**config.mk**
```make
export PLATFORM = asap7
export DESIGN_NAME = bitonic_loader_flat
export DESIGN_NICKNAME = d
export VERILOG_FILES = /design/src/rtl/bitonic_loader_if.sv /design/src/rtl/bitonic_loader.sv /design/src/flat_wrapper.sv
export SDC_FILE = /design/constraint.sdc
export NUM_CORES = 1
export LEC_CHECK = 0
export BUFFER_PORTS_ARGS = -buffer_cell BUFx2_ASAP7_75t_R
export CAP_MARGIN = 20
export CORE_ASPECT_RATIO = 2
export CORE_MARGIN = 1
export CORE_UTILIZATION = 30
export CORNER = BC
export CTS_BUF_LIST = BUFx4_ASAP7_75t_R BUFx8_ASAP7_75t_R
export DETAILED_ROUTE_END_ITERATION = 10
export HOLD_SLACK_MARGIN = 5.0
export REMOVE_ABC_BUFFERS = 1
export SLEW_MARGIN = 5
export SYNTH_ARGS = -nofsm -noshare
export SYNTH_HDL_FRONTEND = slang
export SYNTH_SLANG_ARGS = --single-unit
```
**constraint.sdc**
```tcl
# times in ps, capacitances in fF
create_clock -name clk -period 580 [get_ports clk]
set_input_delay 87 -clock clk [delete_from_list [all_inputs] [get_ports clk]]
set_output_delay 87 -clock clk [all_outputs]
set_load 0.5 [all_outputs]
```
**src/rtl/bitonic_loader_if.sv**
```systemverilog
`default_nettype none
// ============================================================================
//  Module   : bitonic_loader_if
//  Purpose  : Bundles the upstream record stream and the parallel batch
//             output of bitonic_loader.
//  Ports    : master - upstream source / network side (drives s_valid,
//                      s_data, s_last; observes everything else)
//             slave  - the loader itself
//  Revision : 1.0 - initial release
// ============================================================================
interface bitonic_loader_if #(
    parameter int KEY_WIDTH   = 32,
    parameter int VALUE_WIDTH = 32,
    parameter int N           = 8
);
    localparam int W    = KEY_WIDTH + VALUE_WIDTH + 1;
    localparam int BC_W = $clog2(N) + 1;

    logic                               s_valid;
    logic                               s_ready;
    logic [KEY_WIDTH+VALUE_WIDTH-1:0]   s_data;
    logic                               s_last;
    logic [N*W-1:0]                     net_data;
    logic                               net_start;
    logic [BC_W-1:0]                    batch_count;
    logic                               busy;

    modport master (
        output s_valid, s_data, s_last,
        input  s_ready, net_data, net_start, batch_count, busy
    );

    modport slave (
        input  s_valid, s_data, s_last,
        output s_ready, net_data, net_start, batch_count, busy
    );
endinterface
`default_nettype wire

```
**src/rtl/bitonic_loader.sv**
```systemverilog
`default_nettype none
// ============================================================================
//  Module   : bitonic_loader
//  Purpose  : Collects up to N {key,value} records from a valid/ready stream
//             into a parallel batch, pads short batches with max-key invalid
//             records, then strobes net_start for SORT_LATENCY cycles
//             followed by one idle RELEASE cycle.
//  Ports    : clk         - clock, rising edge
//             rst         - synchronous active-high reset
//             bus (slave) - s_valid/s_ready/s_data/s_last stream in,
//                           net_data/net_start/batch_count/busy out
//  Revision : 1.0 - initial release
// ============================================================================
module bitonic_loader #(
    parameter int KEY_WIDTH    = 32,
    parameter int VALUE_WIDTH  = 32,
    parameter int N            = 8,
    parameter int SORT_LATENCY = 6
) (
    input  wire logic        clk,
    input  wire logic        rst,
    bitonic_loader_if.slave  bus
);
    localparam int W     = KEY_WIDTH + VALUE_WIDTH + 1;
    localparam int PTR_W = $clog2(N);
    localparam int BC_W  = $clog2(N) + 1;
    localparam int CNT_W = $clog2(SORT_LATENCY + 1);

    localparam logic [PTR_W-1:0] LAST_SLOT = PTR_W'(N - 1);
    localparam logic [CNT_W-1:0] LAST_CNT  = CNT_W'(SORT_LATENCY - 1);

    // Pad record: invalid, maximum key so an ascending network sinks it.
    localparam logic [W-1:0] PAD_REC = {1'b0, {KEY_WIDTH{1'b1}}, {VALUE_WIDTH{1'b0}}};

    typedef enum logic [1:0] {
        FILL    = 2'd0,
        PAD     = 2'd1,
        START   = 2'd2,
        RELEASE = 2'd3
    } state_t;

    state_t             state_q;
    logic [PTR_W-1:0]   wr_ptr_q;
    logic [BC_W-1:0]    batch_count_q;
    logic [CNT_W-1:0]   cnt_q;
    logic               net_start_q;
    logic [W-1:0]       slot_q [N];

    logic               accept;

    assign bus.s_ready     = (state_q == FILL) && !rst;
    assign accept          = bus.s_valid && bus.s_ready;
    assign bus.net_start   = net_start_q;
    assign bus.batch_count = batch_count_q;
    assign bus.busy        = (state_q != FILL) || (wr_ptr_q != '0);

    for (genvar gi = 0; gi < N; gi++) begin : g_slot
        assign bus.net_data[gi*W +: W] = slot_q[gi];
    end

    always_ff @(posedge clk) begin
        if (rst) begin
            state_q       <= FILL;
            wr_ptr_q      <= '0;
            batch_count_q <= '0;
            cnt_q         <= '0;
            net_start_q   <= 1'b0;
            for (int i = 0; i < N; i++) begin
                slot_q[i] <= '0;
            end
        end else begin
            case (state_q)
                FILL: begin
                    if (accept) begin
                        slot_q[wr_ptr_q] <= {1'b1, bus.s_data};
                        wr_ptr_q         <= wr_ptr_q + PTR_W'(1);
                        batch_count_q    <= batch_count_q + BC_W'(1);
                        // A full batch needs no padding, even with s_last.
                        if (wr_ptr_q == LAST_SLOT) begin
                            state_q     <= START;
                            net_start_q <= 1'b1;
                            cnt_q       <= '0;
                        end else if (bus.s_last) begin
                            state_q <= PAD;
                        end
                    end
                end
                PAD: begin
                    slot_q[wr_ptr_q] <= PAD_REC;
                    wr_ptr_q         <= wr_ptr_q + PTR_W'(1);
                    if (wr_ptr_q == LAST_SLOT) begin
                        state_q     <= START;
                        net_start_q <= 1'b1;
                        cnt_q       <= '0;
                    end
                end
                START: begin
                    if (cnt_q == LAST_CNT) begin
                        state_q     <= RELEASE;
                        net_start_q <= 1'b0;
                        cnt_q       <= '0;
                    end else begin
                        cnt_q <= cnt_q + CNT_W'(1);
                    end
                end
                RELEASE: begin
                    // net_start low here lets the network drop its started flag.
                    wr_ptr_q      <= '0;
                    batch_count_q <= '0;
                    state_q       <= FILL;
                end
                default: begin
                    state_q <= FILL;
                end
            endcase
        end
    end
endmodule
`default_nettype wire

```
**src/flat_wrapper.sv**
```systemverilog
// flat-port wrapper written by rule: the top's interface ports become plain ports
module bitonic_loader_flat 
#(
    parameter int KEY_WIDTH    = 32,
    parameter int VALUE_WIDTH  = 32,
    parameter int N            = 8,
    parameter int SORT_LATENCY = 6
)
  (clk, rst, bus_s_valid, bus_s_data, bus_s_last, bus_s_ready, bus_net_data, bus_net_start, bus_batch_count, bus_busy);
  bitonic_loader_if #(.KEY_WIDTH(KEY_WIDTH), .VALUE_WIDTH(VALUE_WIDTH), .N(N)) bus_i ();
  input  wire logic clk;
  input  wire logic rst;
  input wire logic [$bits(bus_i.s_valid)-1:0] bus_s_valid;
  input wire logic [$bits(bus_i.s_data)-1:0] bus_s_data;
  input wire logic [$bits(bus_i.s_last)-1:0] bus_s_last;
  output wire logic [$bits(bus_i.s_ready)-1:0] bus_s_ready;
  output wire logic [$bits(bus_i.net_data)-1:0] bus_net_data;
  output wire logic [$bits(bus_i.net_start)-1:0] bus_net_start;
  output wire logic [$bits(bus_i.batch_count)-1:0] bus_batch_count;
  output wire logic [$bits(bus_i.busy)-1:0] bus_busy;
  assign bus_i.s_valid = bus_s_valid;
  assign bus_i.s_data = bus_s_data;
  assign bus_i.s_last = bus_s_last;
  assign bus_s_ready = bus_i.s_ready;
  assign bus_net_data = bus_i.net_data;
  assign bus_net_start = bus_i.net_start;
  assign bus_batch_count = bus_i.batch_count;
  assign bus_busy = bus_i.busy;
  bitonic_loader #(.KEY_WIDTH(KEY_WIDTH), .VALUE_WIDTH(VALUE_WIDTH), .N(N), .SORT_LATENCY(SORT_LATENCY)) u_core (.clk(clk), .rst(rst), .bus(bus_i));
endmodule
```
==> results of run 1 <==
cells by family after synthesis:
kind of cell,share of synthesized area [%]
DFF,42.2
AOI/OAI and AO/OA,15.6
buffers and inverters,13.5
and+or+nand+nor,28.8
cell type report:
type	instances	share of cell area, %
Multi-Input combinational cell	1675	39.2
Sequential cell	533	37.2
Timing Repair Buffer	639	11.8
Inverter	538	5.66
Clock buffer	94	3.52
Tap cell	366	2.55
Clock inverter	6	0.105
power groups by stage:
| stage | registers, mW | clock network (mW) | logic, mW |
|---|---|---|---|
| 5_1_grt | 1.49 | 1.21 | 0.382 |
| 4_1_cts | 1.49 | 1.16 | 0.364 |
| 3_3_place_gp | 1.53 | 0 | 0.363 |
| 6_report | 1.49 | 1.16 | 0.367 |
| 2_1_floorplan | 1.53 | 0 | 0.195 |
| 3_5_place_dp | 1.53 | 0 | 0.363 |
worst register-to-register path: stages, from the launching register on:
cell	delay, ps
DFFHQNx3_ASAP7_75t_R	86
INVx3_ASAP7_75t_R	67
BUFx6f_ASAP7_75t_R	35
BUFx16f_ASAP7_75t_R	50
AND5x1_ASAP7_75t_R	119
AO21x1_ASAP7_75t_R	13
per-stage QoR:
| step | hold WS (ps) | setup WS [ps] | power, mW |
|---|---|---|---|
| floorplan | 38.8 | -969 | 1.73 |
| global placement | 40.7 | 214 | 1.90 |
| detailed placement | 40.5 | 212 | 1.90 |
| CTS | 34.7 | 204 | 3.02 |
| global route | 36.8 | 195 | 3.08 |
| finish | 41.6 | 199 | 3.01 |
cell usage after synthesis, drive strengths merged (4+ instances only):
cell type,n,share of area (%)
DFFHQN,533,42
AND5,224,7.1
NOR2,532,13
AND2,4,0.095
OR4,8,0.22
AO21,525,13
OR3,7,0.17
NAND2,4,0.095
AO31,33,2.1
BUF,329,7.0
OA21,11,0.30
INV,538,6.4
AND4,268,7.4
OA211,6,0.19
AND3,43,1.0
sequential cells by signal, indices dropped and copies added (netlist names):
| name | cells |
|---|---|
| u_core.state_q | 2 |
| u_core.cnt_q | 3 |
| u_core.bus.batch_count | 4 |
| u_core.slot_q | 520 |
| u_core.bus.net_start | 1 |
| u_core.wr_ptr_q | 3 |
cell usage in the layout (no fill, tap or decap), drive strengths merged, types with 4 or more instances in the layout:
cell / Yosys / final
AND5: 224 / 224
AO31: 33 / 33
DFFHQN: 533 / 533
NOR2: 532 / 532
NAND2: 4 / 4
AND2: 4 / 4
INV: 538 / 544
AO21: 525 / 525
BUF: 329 / 733
OA21: 11 / 11
OR4: 8 / 8
OR3: 7 / 7
OA211: 6 / 6
AND3: 43 / 43
AND4: 268 / 268
worst max-delay path by stage:
| stage | from | end | slack [ps] | cells after the start |
|---|---|---|---|---|
| after floorplan | u_core.wr_ptr_q[2] | u_core.slot_q[2][0] | -969 | 3 |
| after global placement | rst | u_core.slot_q[1][30] | 214 | 6 |
| after detailed placement | rst | u_core.slot_q[1][18] | 212 | 6 |
| after CTS | u_core.state_q[1] | bus_busy | 204 | 4 |
| after global routing | u_core.state_q[1] | bus_busy | 195 | 4 |
| final | u_core.wr_ptr_q[2] | u_core.slot_q[4][15] | 199 | 5 |
per-layer routing:
| layer | share of wire, % | vias to the layer above | global-route usage [%] |
|---|---|---|---|
| M7 | 0 | - | 0 |
| M6 | 0 | 0 | 0 |
| M5 | 3.4 | 0 | 2.24 |
| M4 | 9.5 | 361 | 2.50 |
| M3 | 51 | 2217 | 21.3 |
| M2 | 37 | 16100 | 21.9 |
| M1 | - | 11000 | - |
==> impl_metrics.toml, run 1 <==
[run_status]
outcome = "finished with violations"
violations = "slew limit"

[min_path]
min_delay_worst_endpoint = "u_core.bus.net_start"
worst_hold_path.num_cells = 1
timing.hold.worst.start = "u_core.bus.net_start"
hold_path.class = "reg -> reg"

[timing]
clock_skew_ps = 6.52
post-route-period-util_pct = 65.6
timing.max_slew.rel_slack_pct = -13.8
rsz0062_at_grt = "false"
period_minus_slack_ps = 381
setup_viol = 0
finalSetupTns_ps = 0
maxSlewViolCount = 34
worst_pin_slew_ps = 364
fmaxAchievable_ghz = 2.63
final_hold_viol_count = 0

[clock_network]
root_buffer = "BUFx8_ASAP7_75t_R"
cts_hold_buffers = 0
postCtsResizedCells = 0
htree_num_levels = 2
worst_skew_pair_latency_ps = 72
clock_sink_count = 533
clock_slew_at_the_register_clock_pins_of_the_worst_setup_and_hold_paths_ps = 13
clock_tree_from_tritoncts = "done"
cts_buffers = 55
cts_buffer_depth = 3
cts.repair_timing.setup_buffer_count = 0

[finish]
fin_cells = 3851
ratio_of_cells_with_drive_above_1_in_the_final_layout_pct = 24.5
final-seq-area_um2 = 155
layout.cell_area.non_filler_um2 = 418
syn_to_final_growth_pct = 13.4
final_nets = 3510
final_core_util_pct = 34.2
multiInputGateArea_um2 = 164
fillerInstances = 5737
diodes = 0

[die]
initial_core_util_pct = 30.2
die_width_um = 26.8
height_of_the_die_um = 51.6
die_area_mm2 = 0.00138
placeableCoreArea_mm2 = 0.00122
rows = 183
num_io_pins = 595

[worst_setup_path]
cp.buffers_inverters = 3
worst-endpoint-required_ps = 640
crit_path_max_incr_delay_ps = 86
critPathMaxFanout = 70
cp_slowest_cell = "DFFHQNx3_ASAP7_75t_R"
crit_path_end_kind = "register"
timing.critical_path.cells = "INVx3 -> BUFx6f -> BUFx16f -> AND5x1 -> AO21x1"
worstRegToRegCells = 5
startpoint_type = "register"
arrival_ps = 441
r2r_end = "u_core.slot_q[4][15]"
setup.worst_path.class = "reg -> reg"
r2r_startpoint = "u_core.wr_ptr_q[2]"
timing.critical_path.max_delay_family = "buffers and inverters"
worst-r2r-setup-slack_ps = 199

[global_route]
first_global_vias = 25700
grt_max_degree = 132
grt.overflow.total = 0
first_pass_grt_wire_length_mm = 16.9
total_global_route_track_usage_pct = 9.92

[synth]
syn_inst = 3075
post_synth_instance_area_um2 = 369
yosysWarnings = 1
async_reset_ff_share_pct = 0
post_synth.cell_area_avg_um2 = 0.120
postSynthRegisterBits = 533
postSynth.topFlopCell = "DFFHQNx1_ASAP7_75t_R"
synth_sequential_area_ratio_pct = 42.2
synthDistinctLibCells = 29

[routing]
drt-vias-per-instance = 7.71
detail-route-antenna-nets = 0
m3_wirelength_mm = 6.06
drc = 0
wl_per_cell_um = 3.11
detailroute.via_count = 29700
drt_m2_wl_mm = 4.37
firstDrtPassIters = 5
wl_mm = 12.0
m4_wirelength_mm = 1.14
drt_iter0_drc = 672

[place]
placement.io_buffers = 594
detailedPlacementHpwl_mm = 7.28
dpl.cell_count = 3747
detailed_place.area_um2 = 402
gp_congestion = 0.561

[power_and_ir_drop]
clkPwrFrac_pct = 38.4
power.share.sequential_pct = 49.5
power.share.combinational_pct = 12.2
swShare_pct = 26.2
pwr_density_cell_mw_per_mm2 = 7210
irDropWorstVdd_v = 0.00206
switchingPower_uw = 789
static-leakage-power_nw = 263
power.internal_mw = 2.22

[job]
drv_cap = 0
Power figures use the tool's default switching activity.
==> inputs of run 2 (changes only) <==
==> constraint.sdc (replaced) <==
# times in ps, capacitances in fF
create_clock -name clk -period 340 [get_ports clk]
set_input_delay 51 -clock clk [delete_from_list [all_inputs] [get_ports clk]]
set_output_delay 51 -clock clk [all_outputs]
set_load 0.5 [all_outputs]
==> run 2 against run 1 <==
Clock skew shrank 1.6 ps. Critical endpoint is now bus_busy. Critical path type is now reg -> out. Via count increased by 0.92%. Setup slack got worse by 190 ps. Largest power group unchanged. Critical path depth stayed put. Utilization up 0.63 points. Global-route usage grew 0.25 points. Sequential power grew 70%. Power is 74% higher. The run now ends clean.
==> impl_metrics.toml, run 2 (synthesized netlist as in run 1, its figures left out) <==
[run_status]
outcome = "finished, final reports clean"

[clock_network]
root_buffer = "BUFx8_ASAP7_75t_R"
cts.repair_timing.setup_buffer_count = 0
clock_sink_count = 533
clock_slew_at_the_register_clock_pins_of_the_worst_setup_and_hold_paths_ps = 13
cts_buffers = 57
worst_skew_pair_latency_ps = 70
clock_tree_from_tritoncts = "done"
postCtsResizedCells = 0
cts_buffer_depth = 3
htree_num_levels = 2
cts_hold_buffers = 22

[worst_setup_path]
crit_path_max_incr_delay_ps = 66
setup.worst_path.class = "reg -> out"
worst-endpoint-required_ps = 289
cp.buffers_inverters = 3
arrival_ps = 277
crit_path_end_kind = "output pin"
timing.critical_path.cells = "AND2x4 -> BUFx6f -> AND4x1 -> INVx1 -> BUFx2"
startpoint_type = "register"
cp_slowest_cell = "DFFHQNx1_ASAP7_75t_R"
critPathMaxFanout = 47
timing.critical_path.max_delay_family = "simple AND/OR/NAND/NOR gates"

[routing]
detail-route-antenna-nets = 0
wl_mm = 12.3
drt_m2_wl_mm = 4.43
drt_iter0_drc = 682
detailroute.via_count = 29900
m3_wirelength_mm = 6.38
firstDrtPassIters = 4
wl_per_cell_um = 3.12
drc = 0
m4_wirelength_mm = 1.06
drt-vias-per-instance = 7.61

[die]
num_io_pins = 595
die_area_mm2 = 0.00138
die_width_um = 26.8
height_of_the_die_um = 51.6
rows = 183
initial_core_util_pct = 30.2
placeableCoreArea_mm2 = 0.00122

[timing]
maxSlewViolCount = 0
worst_pin_slew_ps = 245
final_hold_viol_count = 0
timing.max_slew.rel_slack_pct = 23.3
fmaxAchievable_ghz = 3.05
post-route-period-util_pct = 96.5
setup_viol = 0
rsz0062_at_grt = "false"
period_minus_slack_ps = 328
clock_skew_ps = 4.95

[power_and_ir_drop]
irDropWorstVdd_v = 0.00309
swShare_pct = 26.3
report.power.total_mw = 5.24
switchingPower_mw = 1.38
power.share.combinational_pct = 12.5
pwr_density_cell_mw_per_mm2 = 12300
power.internal_mw = 3.86
power.share.sequential_pct = 48.5
clkPwrFrac_pct = 39.0
static-leakage-power_nw = 271

[global_route]
grt.overflow.total = 0
first_pass_grt_wire_length_mm = 17.3
first_global_vias = 26800
total_global_route_track_usage_pct = 10.2
grt_max_degree = 87

[finish]
multiInputGateArea_um2 = 164
top_register = "u_core.slot_q"
ratio_of_cells_with_drive_above_1_in_the_final_layout_pct = 26.3
largest_register_ff_count = 520
final_nets = 3590
syn_to_final_growth_pct = 15.5
diodes = 0
layout_common_cells = "615 x BUFx2_ASAP7_75t_R, 534 x INVx1_ASAP7_75t_R, 531 x NOR2x1_ASAP7_75t_R, 531 x DFFHQNx1_ASAP7_75t_R, 483 x AO21x1_ASAP7_75t_R"
fillerInstances = 5818
final_core_util_pct = 34.8
final-seq-area_um2 = 155
mostFrequentLayoutCell = "BUFx2_ASAP7_75t_R"

[job]
drv_cap = 0

[min_path]
hold_path.class = "in -> reg"

[place]
detailedPlacementHpwl_mm = 8.09
placement.io_buffers = 594
gp_congestion = 0.567
[run 2: area by class of cell]
type | instances | share of cell area (%)
clock inverters | 10 | 0.175
flip-flops and latches | 533 | 36.5
well taps | 366 | 2.51
repair buffers | 717 | 13.2
multi-input cells | 1675 | 38.5
inverters | 538 | 5.56
clock buffers | 95 | 3.58
[run 2: worst paths after layout]
path / from / to / slack [ps] / cells past startpoint
worst max-delay path: u_core.wr_ptr_q[0] / bus_busy / 12 / 5
worst min-delay path: bus_s_data[26] / u_core.slot_q[1][26] / 14 / 3
worst max register to register: u_core.wr_ptr_q[0] / u_core.slot_q[0][2] / 58 / 5
worst min register to register: u_core.bus.net_start / u_core.bus.net_start / 42 / 1
[run 2: layer usage]
layer | track usage [%] | share of wire (%) | vias up
M3 | 22.4 | 52 | 2045
M6 | 0 | 0 | 0
M1 | - | - | 11200
M2 | 22.1 | 36 | 16400
M4 | 2.32 | 8.7 | 346
M5 | 2.23 | 3.2 | 0
M7 | 0 | 0 | -
[run 2: through the flow]
step / hold WS (ps) / setup TNS, ps / setup WS (ps) / instance area [um^2] / std cells
4_1_cts: 5.47 / 0 / 4.13 / 426 / 3934
5_1_grt: 7.34 / 0 / 1.36 / 426 / 3934
6_report: 14.5 / 0 / 11.9 / 426 / 3934
3_5_place_dp: 41.3 / 0 / 63.0 / 408 / 3807
2_1_floorplan: 38.8 / -544470 / -1209 / 343 / 2746
3_3_place_gp: 41.0 / 0 / 64.1 / 408 / 3807
[run 2: power groups by stage]
stage	sequential (mW)	combinational [mW]	clock, mW
after CTS	2.54	0.656	2.06
after detailed placement	2.62	0.649	0
final	2.54	0.655	2.04
after floorplan	2.62	0.333	0
after global routing	2.54	0.682	2.14
after global placement	2.62	0.649	0
[run 2: worst min-delay path, cell delays in order]
cell,delay (ps)
BUFx2_ASAP7_75t_R,17
AND4x1_ASAP7_75t_R,14
AO21x1_ASAP7_75t_R,12
==> inputs of run 3 (changes only) <==
--- a/config.mk
+++ b/config.mk
@@ -14,6 +14,7 @@
 export CTS_BUF_LIST = BUFx4_ASAP7_75t_R BUFx8_ASAP7_75t_R
 export DETAILED_ROUTE_END_ITERATION = 10
 export HOLD_SLACK_MARGIN = 5.0
+export RECOVER_POWER = 25
 export REMOVE_ABC_BUFFERS = 1
 export SLEW_MARGIN = 5
 export SYNTH_ARGS = -nofsm -noshare
==> run 3 against run 2 <==
Largest cell class unchanged. Routed wire length is essentially flat. Via count hardly changed. Highest routed layer unchanged. Sequential power is essentially flat. Count of clock-buffer cells in the layout unchanged. Final area about the same. Combinational power about the same.
==> impl_metrics.toml, run 3 (synthesized netlist as in run 1, its figures left out) <==
[min_path]
hold_path.class = "in -> reg"
worst_hold_path.num_cells = 3
min_delay_worst_endpoint = "u_core.slot_q[1][26]"
timing.hold.worst.start = "bus_s_data[26]"

[finish]
layout.cell_area.non_filler_um2 = 426
layout_common_cells = "616 x BUFx2_ASAP7_75t_R, 534 x INVx1_ASAP7_75t_R, 532 x DFFHQNx1_ASAP7_75t_R"
diodes = 0
final_nets = 3590
largest_register_ff_count = 520
top_register = "u_core.slot_q"
fin_cells = 3934
mostFrequentLayoutCell = "BUFx2_ASAP7_75t_R"
final_core_util_pct = 34.8
ratio_of_cells_with_drive_above_1_in_the_final_layout_pct = 26.2
syn_to_final_growth_pct = 15.5

[timing]
maxSlewViolCount = 0
period_minus_slack_ps = 328
finalSetupTns_ps = 0
post-route-period-util_pct = 96.5
final_hold_viol_count = 0
fmaxAchievable_ghz = 3.05
clock_skew_ps = 4.95
worst_pin_slew_ps = 247
rsz0062_at_grt = "false"
setup_viol = 0
timing.max_slew.rel_slack_pct = 23.0

[worst_setup_path]
timing.critical_path.max_delay_family = "simple AND/OR/NAND/NOR gates"
crit_path_end_kind = "output pin"
critPathMaxFanout = 47
cp.buffers_inverters = 3
timing.critical_path.cells = "AND2x4 -> BUFx6f -> AND4x1 -> INVx1 -> BUFx2"
worstRegToRegCells = 5
r2r_startpoint = "u_core.state_q[0]"
worst-endpoint-required_ps = 289
cp_slowest_cell = "DFFHQNx1_ASAP7_75t_R"
path_depth = 5
r2r_end = "u_core.slot_q[6][39]"
crit_path_max_incr_delay_ps = 66
startpoint_type = "register"
setup.worst_path.class = "reg -> out"
arrival_ps = 277
worst-r2r-setup-slack_ps = 42

[clock_network]
clock_sink_count = 533
root_buffer = "BUFx8_ASAP7_75t_R"
worst_skew_pair_latency_ps = 70
clock_tree_from_tritoncts = "done"
postCtsResizedCells = 0
cts_buffer_depth = 3
clock_slew_at_the_register_clock_pins_of_the_worst_setup_and_hold_paths_ps = 13
cts_buffers = 57
cts.repair_timing.setup_buffer_count = 0
cts_hold_buffers = 22
htree_num_levels = 2

[routing]
drt_iter0_drc = 682
wl_mm = 12.3
wl_per_cell_um = 3.12
detailroute.via_count = 30000
firstDrtPassIters = 4
drt-vias-per-instance = 7.61
m4_wirelength_mm = 1.06
drc = 0
m3_wirelength_mm = 6.37
detail-route-antenna-nets = 0
drt_m2_wl_mm = 4.43

[die]
rows = 183
placeableCoreArea_mm2 = 0.00122
num_io_pins = 595
height_of_the_die_um = 51.6
initial_core_util_pct = 30.2
die_width_um = 26.8
die_area_mm2 = 0.00138

[power_and_ir_drop]
static-leakage-power_nw = 271
pwr_density_cell_mw_per_mm2 = 12300
irDropWorstVdd_v = 0.00309

[job]
drv_cap = 0

[place]
detailed_place.area_um2 = 408
dpl.cell_count = 3807
placement.io_buffers = 594
gp_congestion = 0.567
detailedPlacementHpwl_mm = 8.09

[global_route]
grt.overflow.total = 0
first_global_vias = 26800
total_global_route_track_usage_pct = 10.2
first_pass_grt_wire_length_mm = 17.3
grt_max_degree = 87

[run_status]
outcome = "finished, final reports clean"
## run 3: cell types whose count changed in the layout (fill, tap and decap cells not counted)
cell	before	now
DFFHQNx2_ASAP7_75t_R	1	0
DFFHQNx1_ASAP7_75t_R	531	532
BUFx2_ASAP7_75t_R	615	616
BUFx6f_ASAP7_75t_R	37	36
## run 3: layout make-up
type	instances	area (um^2)
clock buffer	95	15.2
timing repair buffer	717	55.9
inverter	538	23.6
multi-input combinational	1675	164
tap	366	10.7
sequential	533	155
clock inverter	10	0.744
fill	5820	796
## run 3: layer usage
metal	vias to the layer above	track usage, %	part of all wire [%]
M1	11200	-	-
M2	16400	22.1	36
M3	2050	22.4	52
M4	346	2.32	8.7
M5	0	2.23	3.2
M6	0	0	0
M7	-	0	0
## run 3: per-stage QoR
step | total power [mW] | hold WS (ps) | setup WS, ps
floorplan | 2.95 | 38.8 | -1209
global placement | 3.27 | 41.0 | 64.1
detailed placement | 3.26 | 41.3 | 63.0
CTS | 5.25 | 5.47 | 4.13
global route | 5.36 | 7.34 | 1.35
finish | 5.24 | 14.5 | 11.9
## run 3: how the worst max path moves through the flow
| stage | startpoint | to | slack, ps |
|---|---|---|---|
| 2_1_floorplan | u_core.wr_ptr_q[2] | u_core.slot_q[2][0] | -1209 |
| 3_3_place_gp | u_core.wr_ptr_q[0] | u_core.slot_q[0][2] | 64 |
| 3_5_place_dp | u_core.wr_ptr_q[0] | u_core.slot_q[0][2] | 63 |
| 4_1_cts | u_core.wr_ptr_q[0] | bus_busy | 4 |
| 5_1_grt | u_core.wr_ptr_q[0] | bus_busy | 1 |
| 6_report | u_core.wr_ptr_q[0] | bus_busy | 12 |
## run 3: power breakdown
group	leakage (nW)	switching, mW	internal [mW]
clock	13.5	0.897	1.15
combinational	170	0.421	0.234
sequential	87.8	0.0599	2.48
## run 3: worst min-delay path: stages
cell and delay (ps):
BUFx2_ASAP7_75t_R 17, AND4x1_ASAP7_75t_R 14, AO21x1_ASAP7_75t_R 12
